`src/rtl/mult_pkg.sv`:
```
// Shared definitions for the radix-4 Booth multiply/accumulate unit.
package mult_pkg;

    // Control FSM states
    typedef enum logic [0:0] {
        StIdle = 1'b0,
        StRun  = 1'b1
    } mult_state_e;

    // Booth digit encoding, bit layout is {neg, two, zero}
    typedef enum logic [2:0] {
        DigitP1   = 3'b000,
        DigitZero = 3'b001,
        DigitP2   = 3'b010,
        DigitM1   = 3'b100,
        DigitM2   = 3'b110
    } booth_digit_e;

    // Radix-4 iterations needed for an operand of the given (even) width after
    // extension by two bits.
    function automatic int unsigned iter_count(input int unsigned width);
        return width / 2 + 1;
    endfunction

endpackage

```
`src/rtl/booth_r4_enc.sv`:
```
// Radix-4 Booth recoder: 3-bit multiplier window to digit select lines.
module booth_r4_enc
    import mult_pkg::*;
(
    input  logic [2:0] window_i,
    output logic       neg_o,
    output logic       two_o,
    output logic       zero_o
);

    booth_digit_e digit;

    // Map window {b[i+1], b[i], b[i-1]} to a digit in {0, +-1, +-2}
    always_comb begin
        digit = DigitZero;
        unique case (window_i)
            3'b000, 3'b111: digit = DigitZero;
            3'b001, 3'b010: digit = DigitP1;
            3'b011:         digit = DigitP2;
            3'b100:         digit = DigitM2;
            3'b101, 3'b110: digit = DigitM1;
            default:        digit = DigitZero;
        endcase
        {neg_o, two_o, zero_o} = digit;
    end

endmodule

```
`src/rtl/booth_r4_mult_acc.sv`:
```
// Sequential radix-4 Booth multiplier with optional accumulate into the
// product register. start/busy/done handshake, nb/2+1 iterations per result.
module booth_r4_mult_acc
    import mult_pkg::*;
#(
    parameter int unsigned nb = 32
) (
    input  logic            clk,
    input  logic            rst_n,
    input  logic            start,
    input  logic            signed_mode,
    input  logic            acc_en,
    input  logic [nb-1:0]   A,
    input  logic [nb-1:0]   B,
    output logic            busy,
    output logic            done,
    output logic [2*nb-1:0] product
);

    localparam int unsigned N    = iter_count(nb);
    localparam int unsigned CntW = $clog2(N + 1);
    localparam logic [CntW-1:0] LastCnt = CntW'(N - 1);

    mult_state_e     state_q, state_d;
    logic [CntW-1:0] cnt_q, cnt_d;
    logic [nb+1:0]   mcand_q, mcand_d;   // extended multiplicand
    logic [nb+2:0]   hi_q, hi_d;         // upper accumulator slice
    logic [nb+1:0]   lo_q, lo_d;         // extended multiplier, low product bits shift in
    logic            xb_q, xb_d;         // implicit bit below the current window
    logic            acc_en_q, acc_en_d;
    logic            done_q, done_d;
    logic [2*nb-1:0] product_q, product_d;

    logic            neg, two, zero;
    logic [nb+2:0]   mcand_x, mag, addend, sum_hi;
    logic [nb+2:0]   hi_nxt;
    logic [nb+1:0]   lo_nxt;
    logic            xb_nxt;
    logic [2*nb+4:0] prod_full;
    logic [2*nb-1:0] sum_low;
    logic            unused_prod;

    booth_r4_enc u_enc (
        .window_i ({lo_q[1:0], xb_q}),
        .neg_o    (neg),
        .two_o    (two),
        .zero_o   (zero)
    );

    // One iteration: add the selected multiple to the upper slice, then shift right by two
    always_comb begin
        mcand_x   = {mcand_q[nb+1], mcand_q};
        mag       = zero ? '0 : (two ? {mcand_q, 1'b0} : mcand_x);
        addend    = neg ? ~mag : mag;
        sum_hi    = hi_q + addend + {{(nb+2){1'b0}}, neg};
        hi_nxt    = {{2{sum_hi[nb+2]}}, sum_hi[nb+2:2]};
        lo_nxt    = {sum_hi[1:0], lo_q[nb+1:2]};
        xb_nxt    = lo_q[1];
        prod_full = {hi_nxt, lo_nxt};
        sum_low   = prod_full[2*nb-1:0];
        // Bits above 2*nb only carry sign; the result wraps modulo 2^(2*nb)
        unused_prod = ^prod_full[2*nb+4:2*nb];
    end

    // FSM next-state, operand load, iteration and completion
    always_comb begin
        state_d   = state_q;
        cnt_d     = cnt_q;
        mcand_d   = mcand_q;
        hi_d      = hi_q;
        lo_d      = lo_q;
        xb_d      = xb_q;
        acc_en_d  = acc_en_q;
        product_d = product_q;
        done_d    = 1'b0;
        unique case (state_q)
            StIdle: begin
                if (start) begin
                    state_d  = StRun;
                    cnt_d    = '0;
                    mcand_d  = {{2{signed_mode & A[nb-1]}}, A};
                    hi_d     = '0;
                    lo_d     = {{2{signed_mode & B[nb-1]}}, B};
                    xb_d     = 1'b0;
                    acc_en_d = acc_en;
                end
            end
            StRun: begin
                hi_d  = hi_nxt;
                lo_d  = lo_nxt;
                xb_d  = xb_nxt;
                cnt_d = cnt_q + CntW'(1);
                if (cnt_q == LastCnt) begin
                    state_d   = StIdle;
                    done_d    = 1'b1;
                    product_d = acc_en_q ? product_q + sum_low : sum_low;
                end
            end
            default: state_d = StIdle;
        endcase
    end

    // State registers, cleared asynchronously
    always_ff @(posedge clk or negedge rst_n) begin
        if (!rst_n) begin
            state_q   <= StIdle;
            cnt_q     <= '0;
            mcand_q   <= '0;
            hi_q      <= '0;
            lo_q      <= '0;
            xb_q      <= 1'b0;
            acc_en_q  <= 1'b0;
            done_q    <= 1'b0;
            product_q <= '0;
        end else begin
            state_q   <= state_d;
            cnt_q     <= cnt_d;
            mcand_q   <= mcand_d;
            hi_q      <= hi_d;
            lo_q      <= lo_d;
            xb_q      <= xb_d;
            acc_en_q  <= acc_en_d;
            done_q    <= done_d;
            product_q <= product_d;
        end
    end

    assign busy    = (state_q == StRun);
    assign done    = done_q;
    assign product = product_q;

endmodule

```
`config.mk`:
```
export PLATFORM = asap7
export DESIGN_NAME = booth_r4_mult_acc
export DESIGN_NICKNAME = d
export VERILOG_FILES = /design/src/rtl/mult_pkg.sv /design/src/rtl/booth_r4_enc.sv /design/src/rtl/booth_r4_mult_acc.sv
export SDC_FILE = /design/constraint.sdc
export NUM_CORES = 1
export LEC_CHECK = 0
export BUFFER_PORTS_ARGS = -buffer_cell BUFx2_ASAP7_75t_R
export CAP_MARGIN = 10
export CORE_ASPECT_RATIO = 0.9
export CORE_MARGIN = 2
export CORE_UTILIZATION = 50
export CORNER = BC
export DETAILED_ROUTE_END_ITERATION = 16
export PLACE_DENSITY_LB_ADDON = 0.1
export SYNTH_ARGS = -nofsm -noshare
export SYNTH_HDL_FRONTEND = slang
export SYNTH_SLANG_ARGS = --single-unit
```
`constraint.sdc`:
```
# times in ps, capacitances in fF
create_clock -name clk -period 639 [get_ports clk]
set_input_delay 63.9 -clock clk [delete_from_list [all_inputs] [get_ports clk]]
set_output_delay 63.9 -clock clk [all_outputs]
set_load 5 [all_outputs]
```
Word level (Yosys, flattened, before mapping)
Memories as Yosys holds them, arrays and structs flattened.
Index checks and enable logic that the tools add are counted.
{ "totals": {"reg_bits": 175, "latchBits": 0, "ramBits": 0, "mem_bits_ro": 24, "inputBits": 69, "out_inout_bits": 66, "elab_cells": 39, "n_memories": 1} }
{ "mem_list": {"columns": ["memory", "depth", "word_bits", "read_ports", "rd_ports_with_merged_regs", "write_ports", "line", "rtl"], "rows": [
  ["(name not given)", 8, 3, 1, 0, 0, "booth_r4_enc.sv:16", "unique case (window_i)"]
]} }
{ "classes": {"addsub": 4, "mul": 0, "div_mod_pow": 0, "order_cmp": 0, "n_eq_ne": 2, "n_shift": 0, "mux": 17, "n_bitwise": 4, "n_reduce_logical": 2} }
{ "ops": {"columns": ["op", "n"], "rows": [
  ["35-bit 2-to-1 mux", 3],
  ["35-bit case mux with 2 select lines", 1],
  ["34-bit case mux with 2 select lines", 1],
  ["64-bit adder", 1],
  ["64-bit 2-to-1 mux", 1],
  ["35-bit by 1-bit adder with 35-bit output", 1],
  ["35-bit adder", 1],
  ["35-bit inverter", 1],
  ["34-bit 2-to-1 mux", 1],
  ["33-bit 2-to-1 mux", 1],
  ["5-bit case mux with 2 select lines", 1],
  ["5-bit by 1-bit adder with 5-bit output (second input constant)", 1],
  ["5-bit == test (second input constant)", 1],
  ["1-bit 2-to-1 mux", 5],
  ["5-bit 2-to-1 mux", 1],
  ["1-bit case mux with 2 select lines", 2],
  ["2-bit AND reduction", 2],
  ["1-bit AND", 2],
  ["2-bit inequality test (second input constant)", 1],
  ["1-bit inverter", 1]
]} }

Depth between registers and ports, before layout
Gate-level depths: netlist of run 1.
An unclocked memory read counts as a cell.
{ "depth": {"ltp_word": 9, "mapped_depth": 23, "depth_no_buf": 19} }

Modules after synthesis
A second synthesis of run 1 with hierarchy kept.
{ "unflattened": {"hier_cells": 2254, "area_unflattened_um2": 279.528} }
{ "modules_own_cells": {"columns": ["module", "instances", "cells_per_inst", "area_each_um2"], "rows": [
  ["booth_r4_mult_acc", 1, 2247, 278.886],
  ["booth_r4_enc", 1, 7, 0.642]
]} }

Least setup slack after synthesis of run 1
Ideal clock, no wire load.
{ "synth_path": {"path_type": "reg-to-reg", "start": "reg xb_q", "end": "reg product_q[62] (netlist: product[62])", "t_arrival_ps": 510.8, "t_required_ps": 624.3, "path_slack_ps": 113.5, "stages_incl_launch_ff": 21, "period_less_slack_ps": 525.5, "cell_sequence": "DFFASRHQNx1 > AND2x2 > OR4x1 > OAI21x1 > FAx1 > INVx1 > AOI211x1 > MAJx2 > OR5x1 > BUFx3 > NAND3x1 > AND2x2 > XNOR2x2 > OR3x1 > OA211x2 > OA222x2 > OA211x2 > OAI21x1 > AO211x2 > OA211x2 > AO21x1"} }
{ "synth_between": {"elab_chain_cells": 9} }
{ "synth_rtl": {"columns": ["item", "line", "rtl"], "rows": [
  ["start: declaration", "booth_r4_mult_acc.sv:29", "logic xb_q, xb_d;"],
  ["start signal: assignment", "booth_r4_mult_acc.sv:111", "xb_q <= 1'b0;"],
  ["start signal: assignment", "booth_r4_mult_acc.sv:121", "xb_q <= xb_d;"],
  ["memory read 8 x 3 bit *", null, null],
  ["33-bit 2-to-1 mux", "booth_r4_mult_acc.sv:53", "mag = zero ? '0 : (two ? {mcand_q, 1'b0} : mcand_x);"],
  ["35-bit 2-to-1 mux", "booth_r4_mult_acc.sv:53", null],
  ["35-bit inverter", "booth_r4_mult_acc.sv:54", "addend = neg ? ~mag : mag;"],
  ["35-bit 2-to-1 mux", "booth_r4_mult_acc.sv:54", null],
  ["35-bit adder", "booth_r4_mult_acc.sv:55", "sum_hi = hi_q + addend + {{(nb+2){1'b0}}, neg};"],
  ["35-bit by 1-bit adder with 35-bit output *", "booth_r4_mult_acc.sv:55", null],
  ["64-bit adder", "booth_r4_mult_acc.sv:96", "product_d = acc_en_q ? product_q + sum_low : sum_low;"],
  ["64-bit 2-to-1 mux *", "booth_r4_mult_acc.sv:96", null],
  ["end signal: assignment", "booth_r4_mult_acc.sv:124", "product_q <= product_d;"],
  ["end: declaration", "booth_r4_mult_acc.sv:32", "logic [2*nb-1:0] product_q, product_d;"]
]} }
Mark *: on every way between the ends. The rest lies on a longest branch, timed or not.
A chain may end at the register's enable or synchronous reset.

Worst setup path in the final report of run 1
{ "layout_path": {"start": "reg lo_q[0]", "end": "reg product_q[62] (netlist: product[62])"} }
{ "layout_between": {"elab_chain_cells": 9} }
{ "layout_rtl": {"columns": ["item", "line", "rtl"], "rows": [
  ["start: declaration", "booth_r4_mult_acc.sv:28", "logic [nb+1:0] lo_q, lo_d;"],
  ["start signal: assignment", "booth_r4_mult_acc.sv:120", "lo_q <= lo_d;"],
  ["memory read 8 x 3 bit *", null, null],
  ["33-bit 2-to-1 mux", "booth_r4_mult_acc.sv:53", null],
  ["35-bit 2-to-1 mux", "booth_r4_mult_acc.sv:53", null],
  ["35-bit inverter", "booth_r4_mult_acc.sv:54", null],
  ["35-bit 2-to-1 mux", "booth_r4_mult_acc.sv:54", null],
  ["35-bit adder", "booth_r4_mult_acc.sv:55", null],
  ["35-bit by 1-bit adder with 35-bit output *", "booth_r4_mult_acc.sv:55", null],
  ["64-bit adder", "booth_r4_mult_acc.sv:96", null],
  ["64-bit 2-to-1 mux *", "booth_r4_mult_acc.sv:96", null]
]} }
Marked as above.

==> metrics.md, run 1 <==
| Metric | Value |
|---|---|
| Clock Pin Slew Worst Setup and Hold Paths | 11 ps |
| Share of async-settable or async-resettable flops after synthesis | 100% |
| Final-report max-slew violation count | 0 |
| Share of layout cells above drive strength 1 | 33.7% |
| Level count of the clock H-tree | 4 |
| Synthesis warning total | 1 |
| Critical Path Sink Type | flop |
| Final Wtd Congestion | 0.592 |
| Sequential element share of the synthesized area | 24.5% |
| Combined area of all synthesized cells | 268 um^2 |
| Maximum number of pins on one net before global-route repair | 83 |
| Layout overhead on the synthesized area | 7.79% |
| Largest fanout of any net on the critical path | 14 |
| Most frequent cells after synthesis | 234 x AO21x1_ASAP7_75t_R, 186 x INVx1_ASAP7_75t_R, 173 x DFFASRHQNx1_ASAP7_75t_R |
| Fin nets | 2395 |
| Ys flop type | DFFASRHQNx1_ASAP7_75t_R |
| Arrival time at the worst endpoint | 643 ps |
| Total M4 wirelength after detailed routing | 607 um |
| Kind of start point of the critical path | flop |
| Run status | completed |
| Highest signal layer in the routed design | M5 |
| Startpoint of the worst-slack reg-to-reg timing path | lo_q[0] |
| Number of global-route vias before repair | 18.9k |
| Starting utilization of the core area | 51.0% |
| Root cell of the clock tree | BUFx8_ASAP7_75t_R |
| Cell type with the largest total area after synthesis | DFFASRHQNx1_ASAP7_75t_R |
| Overall die width | 28.4 um |
| Launch point of the critical path | lo_q[0] |
| Floorplan die height | 26.0 um |
| Insertion delay of the later-clocked pin in the worst-skew pair | 64 ps |
| Max Root-Sink Buffers | 2 |
| Number of I/O port buffers | 134 |
| Total via count after detailed routing | 21.0k |
| Routed wirelength normalized by instance count | 2.67 um |
| Final min period | 596 ps |
| Number of design rule violations left after detail routing | 0 |
| Average size of a mapped cell | 0.127 um^2 |
| Num Clock Sinks | 173 |
| Transition time at the pin with the least slew margin | 258 ps |
| Die area | 737 um^2 |
| Worst hold margin | 11.1 ps |
| Main combinational cell family by area after synthesis | compound AO/OA/AOI/OAI gates |
| Area share of the leading cell type in the synthesized netlist | 24.5% |
| Endpoints failing hold | 0 |
| Std-Cell Core Area | 525 um^2 |
| Post-synthesis share of cell area spent on and, or, nand and nor gates | 21.9% |
| Count of unique library cells instantiated by Yosys | 49 |
| Fin Clk Skew | 5.93 ps |
| First drt pass iteration count | 4 |
| GRT Total Usage | 10.7% |
| First-pass GRT wire length | 10200 um |
| M2 routed wirelength after detailed routing | 2470 um |
| Number of flip-flops and latches in the synthesized netlist | 173 |
| Type of the most critical hold path | primary input to asynchronous set/reset pin |
| Overall overflow remaining after global route | 0 |
| Detail Placement HPWL | 4930 um |
| Total clock buffers created by CTS | 17 |
| Xor and xnor fraction of the mapped netlist area | 9.67% |
| Required @ worst endpoint | 687 ps |
| Post-route ant nets | 0 |
| Row count | 80 |
| Top achievable clock speed | 1680 MHz |
| Routed Wire Length | 6650 um |
| Biggest area contributors in the synthesized netlist | DFFASRHQNx1_ASAP7_75t_R 24%, AO21x1_ASAP7_75t_R 7.6%, XNOR2x2_ASAP7_75t_R 4.7% |
| Number of gates given a new drive strength after cts | 0 |
| Worst max-slew margin expressed relative to the limit | 19.4% |
| Setup repair after global routing missed its margin | false |
| Most frequently used cell type in the post-synthesis netlist | AO21x1_ASAP7_75t_R |
| Amount of wire on M3 after detailed routing | 3440 um |
| Number of buffers inserted by hold repair at cts | 0 |
| Area share of fa/ha/maj cells after synthesis | 4.30% |
| Total negative setup slack | 0 ps |
| Compound-gate portion of the synthesized area | 32.7% |
| Via density per instance | 8.43 |
| Count of final setup violators | 0 |
| End-of-flow core utilization | 55.0% |
| Gate count after technology mapping | 2114 |
| Classification of the worst setup path | flop to flop |
| Io pins | 135 |
| Antenna cells | 0 |
| Final clock period utilization by the worst path | 93.2% |
| Number of buffers inserted to repair setup after CTS | 0 |
| CTS tree | done |
| Filler cell count | 2914 |
| Detailed router's first-iteration violation count | 663 |
| Count of max-cap constraint violations | 0 |
## flip-flops by register name, summed over array words and instances (netlist names)
name,cells
product,64
lo_q,34
hi_q,33
mcand_q,33
cnt_q,5
acc_en_q,1
busy,1
done,1
xb_q,1
## per-layer routing
metal / vias up / track usage (%)
M1: 7781 / -
M6: 0 / 0
M4: 145 / 2.72
M3: 1160 / 22.8
M2: 11957 / 24.3
M7: - / 0
M5: 0 / 1.85
## layout make-up
cell class / count / area (um^2) / area share [%]
Tie cell: 173 / 7.57 / 2.62
Multi-Input combinational cell: 1619 / 184 / 63.6
Inverter: 187 / 8.22 / 2.85
Clock inverter: 3 / 0.248 / 0.0859
Timing Repair Buffer: 152 / 11.7 / 4.05
Clock buffer: 28 / 7.00 / 2.43
Tap cell: 160 / 4.67 / 1.62
Sequential cell: 173 / 65.6 / 22.7
## through the flow
stage | worst slack [ps] | cell area (um^2) | instances
after floorplan | 113 | 275 | 2286
after global placement | 56.3 | 281 | 2464
after detailed placement | 50.9 | 281 | 2464
after CTS | 45.8 | 289 | 2495
after global routing | 26.8 | 289 | 2495
final | 43.5 | 289 | 2495
## cell families (layout without fill, tap and decap cells)
logic type / count (synthesis) / count (layout)
compound gates: 729 / 729
buf+inv: 321 / 370
fa+ha+maj: 86 / 86
flops: 173 / 173
other cells: 1 / 173
simple gates: 643 / 643
xor+xnor: 161 / 161
## critical path, cell delays in order (launching register included)
cell and delay, ps:
DFFASRHQNx1_ASAP7_75t_R 56, AND2x2_ASAP7_75t_R 36, AND2x2_ASAP7_75t_R 39, AO221x1_ASAP7_75t_R 35
FAx1_ASAP7_75t_R 25, INVx1_ASAP7_75t_R 18, AOI211x1_ASAP7_75t_R 12, MAJx2_ASAP7_75t_R 28
OR5x1_ASAP7_75t_R 53, NAND3x1_ASAP7_75t_R 22, AND2x2_ASAP7_75t_R 26, XNOR2x2_ASAP7_75t_R 32
OR3x1_ASAP7_75t_R 21, OA211x2_ASAP7_75t_R 34, OA222x2_ASAP7_75t_R 32, OA211x2_ASAP7_75t_R 28
OAI21x1_ASAP7_75t_R 21, AO211x2_ASAP7_75t_R 24, OA211x2_ASAP7_75t_R 19, AO21x1_ASAP7_75t_R 11
## placed cells by master (no fill, tap or decap), types with 63 or more instances in the layout
master                   Yosys  layout
AND2x2_ASAP7_75t_R          69      69
AOI21x1_ASAP7_75t_R         84      84
MAJx2_ASAP7_75t_R           83      83
BUFx2_ASAP7_75t_R          119     136
XNOR2x2_ASAP7_75t_R         78      78
INVx1_ASAP7_75t_R          186     184
OAI21x1_ASAP7_75t_R         83      83
AO21x1_ASAP7_75t_R         234     234
NAND2x1_ASAP7_75t_R        142     141
DFFASRHQNx1_ASAP7_75t_R    173     173
OR2x2_ASAP7_75t_R           63      63
OA211x2_ASAP7_75t_R         66      66
AND3x1_ASAP7_75t_R         105     105
OA21x2_ASAP7_75t_R          79      79
TIEHIx1_ASAP7_75t_R          1     173
OR3x1_ASAP7_75t_R          132     132
XOR2x2_ASAP7_75t_R          78      78
## worst paths after layout
check	endpoint	slack, ps	cells after the start
max in group asynchronous	product[35]	489	2
min in group clk	mcand_q[26]	14	2
setup reg to reg	product[62]	43	19
setup / recovery	product[62]	43	19
hold reg to reg	product[36]	50	1
hold / removal	mcand_q[26]	11	1
Power of run 1 is not shown: default switching activity piles up to over one toggle a cycle in this logic, so the estimate is an artifact.
==> run 2, diff against run 1 <==
==> constraint.sdc (replaced) <==
# times in ps, capacitances in fF
create_clock -name clk -period 639 [get_ports clk]
set_input_delay 63.9 -clock clk [delete_from_list [all_inputs] [get_ports clk]]
set_output_delay 63.9 -clock clk [all_outputs]
set_load 2 [all_outputs]
==> metrics.md, run 2 (synthesized netlist as in run 1, its figures left out) <==
| Metric | Value |
|---|---|
| Die area | 737 um^2 (unchanged) |
| Setup repair after global routing missed its margin | false |
| Number of global-route vias before repair | 19.1k (+0.84%) |
| Layout overhead on the synthesized area | 7.85% (about the same) |
| Worst max-slew margin expressed relative to the limit | 25.5% (+6.2 points) |
| Routed wirelength normalized by instance count | 2.67 um (+0.29%) |
| Number of buffers inserted by hold repair at cts | 0 (unchanged) |
| Insertion delay of the later-clocked pin in the worst-skew pair | 65 ps (about the same) |
| Overall die width | 28.4 um (unchanged) |
| Arrival time at the worst endpoint | 645 ps (+2 ps) |
| Detailed router's first-iteration violation count | 464 (-30%) |
| Total via count after detailed routing | 21.2k (+0.53%) |
| First drt pass iteration count | 4 (unchanged) |
| Final min period | 598 ps (+2.50 ps) |
| Number of I/O port buffers | 134 (unchanged) |
| Classification of the worst setup path | flop to flop |
| Highest-count cells in the layout ignoring fill and taps | 234 x AO21x1_ASAP7_75t_R, 184 x INVx1_ASAP7_75t_R, 173 x DFFASRHQNx1_ASAP7_75t_R, 173 x TIEHIx1_ASAP7_75t_R, 141 x NAND2x1_ASAP7_75t_R |
| Root cell of the clock tree | BUFx8_ASAP7_75t_R |
| Run status | completed |
| Via density per instance | 8.49 (+0.61%) |
| Max Root-Sink Buffers | 2 (unchanged) |
| Filler cell count | 2891 (-0.79%) |
| Final clock period utilization by the worst path | 93.6% (+0.39 points) |
| Number of gates given a new drive strength after cts | 0 (unchanged) |
| Post-route ant nets | 0 (unchanged) |
| Overall overflow remaining after global route | 0 (unchanged) |
| Floorplan die height | 26.0 um (unchanged) |
| CTS tree | done |
| Endpoints failing hold | 0 (unchanged) |
| Count of final setup violators | 0 (unchanged) |
| Clock Pin Slew Worst Setup and Hold Paths | 11 ps (about the same) |
| Fin nets | 2393 (-0.084%) |
| Most frequent standard cell in the layout excluding fill and tap cells | AO21x1_ASAP7_75t_R |
| Kind of start point of the critical path | flop |
| Depth of the most critical reg-to-reg path | 19 (unchanged) |
| Fin Clk Skew | 6.09 ps (+0.162 ps) |
| Type of the most critical hold path | primary input to asynchronous set/reset pin |
| Row count | 80 (unchanged) |
| Level count of the clock H-tree | 4 (unchanged) |
| Final Wtd Congestion | 0.594 (+0.39%) |
| Launch point of the critical path | lo_q[0] |
| Startpoint of the worst-slack reg-to-reg timing path | lo_q[0] |
| Capturing point of the worst reg2reg path | product[62] |
| First-pass GRT wire length | 10200 um (-0.28%) |
| Std-Cell Core Area | 525 um^2 (unchanged) |
| Routed Wire Length | 6670 um (+0.21%) |
| Number of buffers inserted to repair setup after CTS | 0 (unchanged) |
| Transition time at the pin with the least slew margin | 238 ps (-19.7 ps) |
| Number of design rule violations left after detail routing | 0 (unchanged) |
| Required @ worst endpoint | 686 ps (about the same) |
| Total clock buffers created by CTS | 17 (unchanged) |
| Io pins | 135 (unchanged) |
| Total negative setup slack | 0 ps (unchanged) |
| Count of max-cap constraint violations | 0 (unchanged) |
| Final-report max-slew violation count | 0 (unchanged) |
| Largest fanout of any net on the critical path | 14 (unchanged) |
| Share of layout cells above drive strength 1 | 33.6% (-0.057 points) |
| Starting utilization of the core area | 51.0% (unchanged) |
| Flip-flop count of the largest register, all copies and words added | 64 (unchanged) |
| Detail Placement HPWL | 4920 um (-0.24%) |
| Flop-to-flop setup slack | 41 ps (-3 ps) |
| Top achievable clock speed | 1670 MHz (-0.42%) |
| Antenna cells | 0 (unchanged) |
| Critical Path Sink Type | flop |
| GRT Total Usage | 10.7% (-0.020 points) |
| Maximum number of pins on one net before global-route repair | 101 (+22%) |
| Num Clock Sinks | 173 (unchanged) |
## run 2: cell types whose count changed in the layout (fill, tap and decap cells not counted)
cell / delta
BUFx3_ASAP7_75t_R: -3
BUFx6f_ASAP7_75t_R: +1
INVx5_ASAP7_75t_R: +1
INVx4_ASAP7_75t_R: -2
BUFx2_ASAP7_75t_R: -1
BUFx12_ASAP7_75t_R: +1
BUFx8_ASAP7_75t_R: +1
## run 2: through the flow
| stage | cells | utilization (%) | hold WS, ps | worst slack (ps) | cell area (um^2) |
|---|---|---|---|---|---|
| finish | 2493 | 55.0 | 13.0 | 41.0 | 289 |
| global route | 2493 | 55.0 | 9.86 | 28.8 | 289 |
| CTS | 2493 | 55.0 | 9.58 | 46.6 | 289 |
| detailed placement | 2462 | 53.6 | 49.8 | 52.2 | 281 |
| global placement | 2462 | 53.6 | 49.1 | 57.4 | 281 |
| floorplan | 2286 | - | 42.7 | 113 | 275 |
## run 2: routing by layer
layer,global-route usage [%],routed length [um],vias up
M4,2.84,603,148
M5,2.11,159,0
M7,0,0,-
M6,0,0,0
M1,-,-,7776
M3,22.7,3400,1149
M2,24.0,2500,12081
## run 2: area by class of cell
class,count,area [um^2],area share (%)
well taps,160,4.67,1.62
tie cells,173,7.57,2.62
clock inverters,2,0.175,0.0606
repair buffers,150,11.6,4.00
clock buffers,29,7.33,2.54
inverters,187,8.22,2.85
multi-input cells,1619,184,63.6
flip-flops and latches,173,65.6,22.7
## run 2: critical path, cell delays in order, from the launching register on
cell                     delay (ps)
DFFASRHQNx1_ASAP7_75t_R          56
AND2x2_ASAP7_75t_R               37
AND2x2_ASAP7_75t_R               40
AO221x1_ASAP7_75t_R              36
FAx1_ASAP7_75t_R                 25
INVx1_ASAP7_75t_R                18
AOI211x1_ASAP7_75t_R             12
MAJx2_ASAP7_75t_R                28
OR5x1_ASAP7_75t_R                52
NAND3x1_ASAP7_75t_R              22
AND2x2_ASAP7_75t_R               26
XNOR2x2_ASAP7_75t_R              32
OR3x1_ASAP7_75t_R                20
OA211x2_ASAP7_75t_R              34
OA222x2_ASAP7_75t_R              32
OA211x2_ASAP7_75t_R              29
OAI21x1_ASAP7_75t_R              22
AO211x2_ASAP7_75t_R              24
OA211x2_ASAP7_75t_R              19
AO21x1_ASAP7_75t_R               11
## run 2: worst max path at each step
stage                             end  slack, ps  cells after the start
after floorplan           product[62]        113                     20
after global placement    product[62]         57                     19
after detailed placement  product[62]         52                     19
after CTS                 product[62]         47                     19
after global routing      product[62]         29                     19
final                     product[62]         41                     19
Power of run 2 is left out for the same reason.
==> run 3, diff against run 2 <==
--- a/config.mk
+++ b/config.mk
@@ -12,6 +12,7 @@
 export CORE_UTILIZATION = 50
 export CORNER = BC
 export DETAILED_ROUTE_END_ITERATION = 16
+export HOLD_SLACK_MARGIN = 10.0
 export PLACE_DENSITY_LB_ADDON = 0.1
 export SYNTH_ARGS = -nofsm -noshare
 export SYNTH_HDL_FRONTEND = slang
==> constraint.sdc (replaced) <==
# times in ps, capacitances in fF
create_clock -name clk -period 620 [get_ports clk]
set_input_delay 62 -clock clk [delete_from_list [all_inputs] [get_ports clk]]
set_output_delay 62 -clock clk [all_outputs]
set_load 2 [all_outputs]
==> metrics.md, run 3 (synthesized netlist as in run 1, its figures left out) <==
| Metric | Value |
|---|---|
| Run status | completed |
| Count of max-cap constraint violations | 0 (unchanged) |
| Detail Placement HPWL | 4980 um (+1.1%) |
| Final-report max-slew violation count | 0 (unchanged) |
| Fin Clk Skew | 7.47 ps (+1.38 ps) |
| Overall overflow remaining after global route | 0 (unchanged) |
| Starting utilization of the core area | 51.0% (unchanged) |
| Count of final setup violators | 0 (unchanged) |
| Maximum number of pins on one net before global-route repair | 77 (-24%) |
| First-pass GRT wire length | 10300 um (+1.3%) |
| Number of design rule violations left after detail routing | 0 (unchanged) |
| Largest fanout of any net on the critical path | 14 (unchanged) |
| Insertion delay of the later-clocked pin in the worst-skew pair | 66 ps (about the same) |
| Setup repair after global routing missed its margin | false |
| Highest-count cells in the layout ignoring fill and taps | 234 x AO21x1_ASAP7_75t_R, 184 x INVx1_ASAP7_75t_R, 173 x DFFASRHQNx1_ASAP7_75t_R, 173 x TIEHIx1_ASAP7_75t_R, 141 x NAND2x1_ASAP7_75t_R |
| Detailed router's first-iteration violation count | 487 (+5.0%) |
| Total clock buffers created by CTS | 17 (unchanged) |
| Post-route ant nets | 0 (unchanged) |
| Critical path's slowest cell | DFFASRHQNx1_ASAP7_75t_R |
| Routed wirelength normalized by instance count | 2.70 um (+0.84%) |
| Most frequent standard cell in the layout excluding fill and tap cells | AO21x1_ASAP7_75t_R |
| Critical Path Sink Type | flop |
| Io pins | 135 (unchanged) |
| Classification of the worst setup path | flop to flop |
| Top achievable clock speed | 1710 MHz (+2.2%) |
| Filler cell count | 2819 (-2.5%) |
| GRT Total Usage | 10.8% (+0.14 points) |
| First drt pass iteration count | 4 (unchanged) |
| Overall die width | 28.4 um (unchanged) |
| Number of gates given a new drive strength after cts | 0 (unchanged) |
| Max Root-Sink Buffers | 2 (unchanged) |
| CTS tree | done |
| Final Wtd Congestion | 0.590 (-0.77%) |
| Transition time at the pin with the least slew margin | 266 ps (+27.5 ps) |
| Std-Cell Core Area | 525 um^2 (unchanged) |
| Kind of start point of the critical path | flop |
| Endpoints failing hold | 0 (unchanged) |
| Via density per instance | 8.51 (+0.32%) |
| Flip-flop count of the largest register, all copies and words added | 64 (unchanged) |
| Num Clock Sinks | 173 (unchanged) |
| Routed Wire Length | 6750 um (+1.2%) |
| Level count of the clock H-tree | 4 (unchanged) |
| Number of global-route vias before repair | 19.1k (+0.15%) |
| Row count | 80 (unchanged) |
| Total via count after detailed routing | 21.3k (+0.72%) |
| Stage delay of the slowest cell on the critical path | 56 ps (about the same) |
| Share of layout cells above drive strength 1 | 33.9% (+0.28 points) |
| Arrival time at the worst endpoint | 632 ps (-13 ps) |
| Root cell of the clock tree | BUFx8_ASAP7_75t_R |
| Die area | 737 um^2 (unchanged) |
| Fin nets | 2402 (+0.38%) |
| Number of I/O port buffers | 134 (unchanged) |
| Antenna cells | 0 (unchanged) |
| Clock Pin Slew Worst Setup and Hold Paths | 11 ps (about the same) |
| Layout overhead on the synthesized area | 8.30% |
| Largest delay share family, worst path | simple AND/OR/NAND/NOR gates |
| Number of buffer and inverter instances along the worst setup path | 1 (unchanged) |
| Final clock period utilization by the worst path | 94.4% (+0.77 points) |
| Worst max-slew margin expressed relative to the limit | 16.9% (-8.6 points) |
| Final min period | 585 ps (-13.0 ps) |
| Type of the most critical hold path | primary input to asynchronous set/reset pin |
| Crit path cell chain | AND2x2 -> OR4x1 -> OAI21x1 -> FAx1 -> INVx1 -> AOI211x1 -> MAJx2 -> OR5x1 -> NAND3x1 -> AND2x2 -> XNOR2x2 -> OR3x1 -> OA211x2 -> OA222x2 -> OA211x2 -> OAI21x1 -> AO211x2 -> OA211x2 -> AO21x1 |
| Number of buffers inserted to repair setup after CTS | 0 (unchanged) |
| Total negative setup slack | 0 ps (unchanged) |
| Floorplan die height | 26.0 um (unchanged) |
| Required @ worst endpoint | 667 ps (-20 ps) |
| Cell with the most instances on the worst path | OA211x2_ASAP7_75t_R |
==> run 3: metal layers <==
metal  share of wire, %  vias to the layer above  wire length [um]  track usage [%]
M4                  8.4                      143               566             2.68
M2                   38                    12199              2560             24.7
M6                    0                        0                 0                0
M1                    -                     7793                 -                -
M5                  2.4                        0               159             2.24
M7                    0                        -                 0                0
M3                   51                     1172              3460             22.8
==> run 3: stage by stage <==
step / utilization [%] / worst slack, ps / instance area, um^2 / hold slack [ps] / cells
5_1_grt: 55.2 / 19.7 / 290 / 10.2 / 2503
6_report: 55.2 / 35.0 / 290 / 12.0 / 2503
3_3_place_gp: 53.7 / 51.9 / 282 / 49.0 / 2466
4_1_cts: 55.2 / 38.1 / 290 / 13.6 / 2503
2_1_floorplan: - / 94.5 / 275 / 42.7 / 2286
3_5_place_dp: 53.7 / 44.9 / 282 / 49.9 / 2466
==> run 3: repair_timing <==
item                                    4_1_cts  5_1_grt
endpoints found under the setup margin        0        0
endpoints found under the hold margin         5        0
hold buffers                                  5        0
==> run 3: worst register-to-register path, delay by kind of cell, from the launching register on <==
kind / cells / stage delay [ps]
DFF: 1 / 56
and+or+nand+nor: 6 / 206
adders and majority gates: 2 / 55
buffers and inverters: 1 / 18
xor gates and xnor gates: 1 / 33
AOI/OAI and AO/OA: 9 / 200
==> run 3: layout make-up <==
class	instances	area, um^2	area share, %
clock buffers	27	7.30	2.52
clock inverters	5	0.642	0.221
inverters	187	8.22	2.84
multi-input cells	1619	184	63.3
flip-flops and latches	173	65.6	22.6
well taps	160	4.67	1.61
tie cells	173	7.57	2.61
repair buffers	159	12.3	4.25
==> run 3: worst paths after layout <==
path,endpoint,depth (start not counted),slack (ps),start
hold reg to reg,product[36],1,50,product[36]
min in group clk,mcand_q[10],3,17,A[10]
setup reg to reg,product[62],19,35,xb_q
hold / removal,mcand_q[27],1,12,rst_n
setup / recovery,product[62],19,35,xb_q
max in group asynchronous,product[45],2,441,rst_n
Power of run 3 is left out for the same reason.
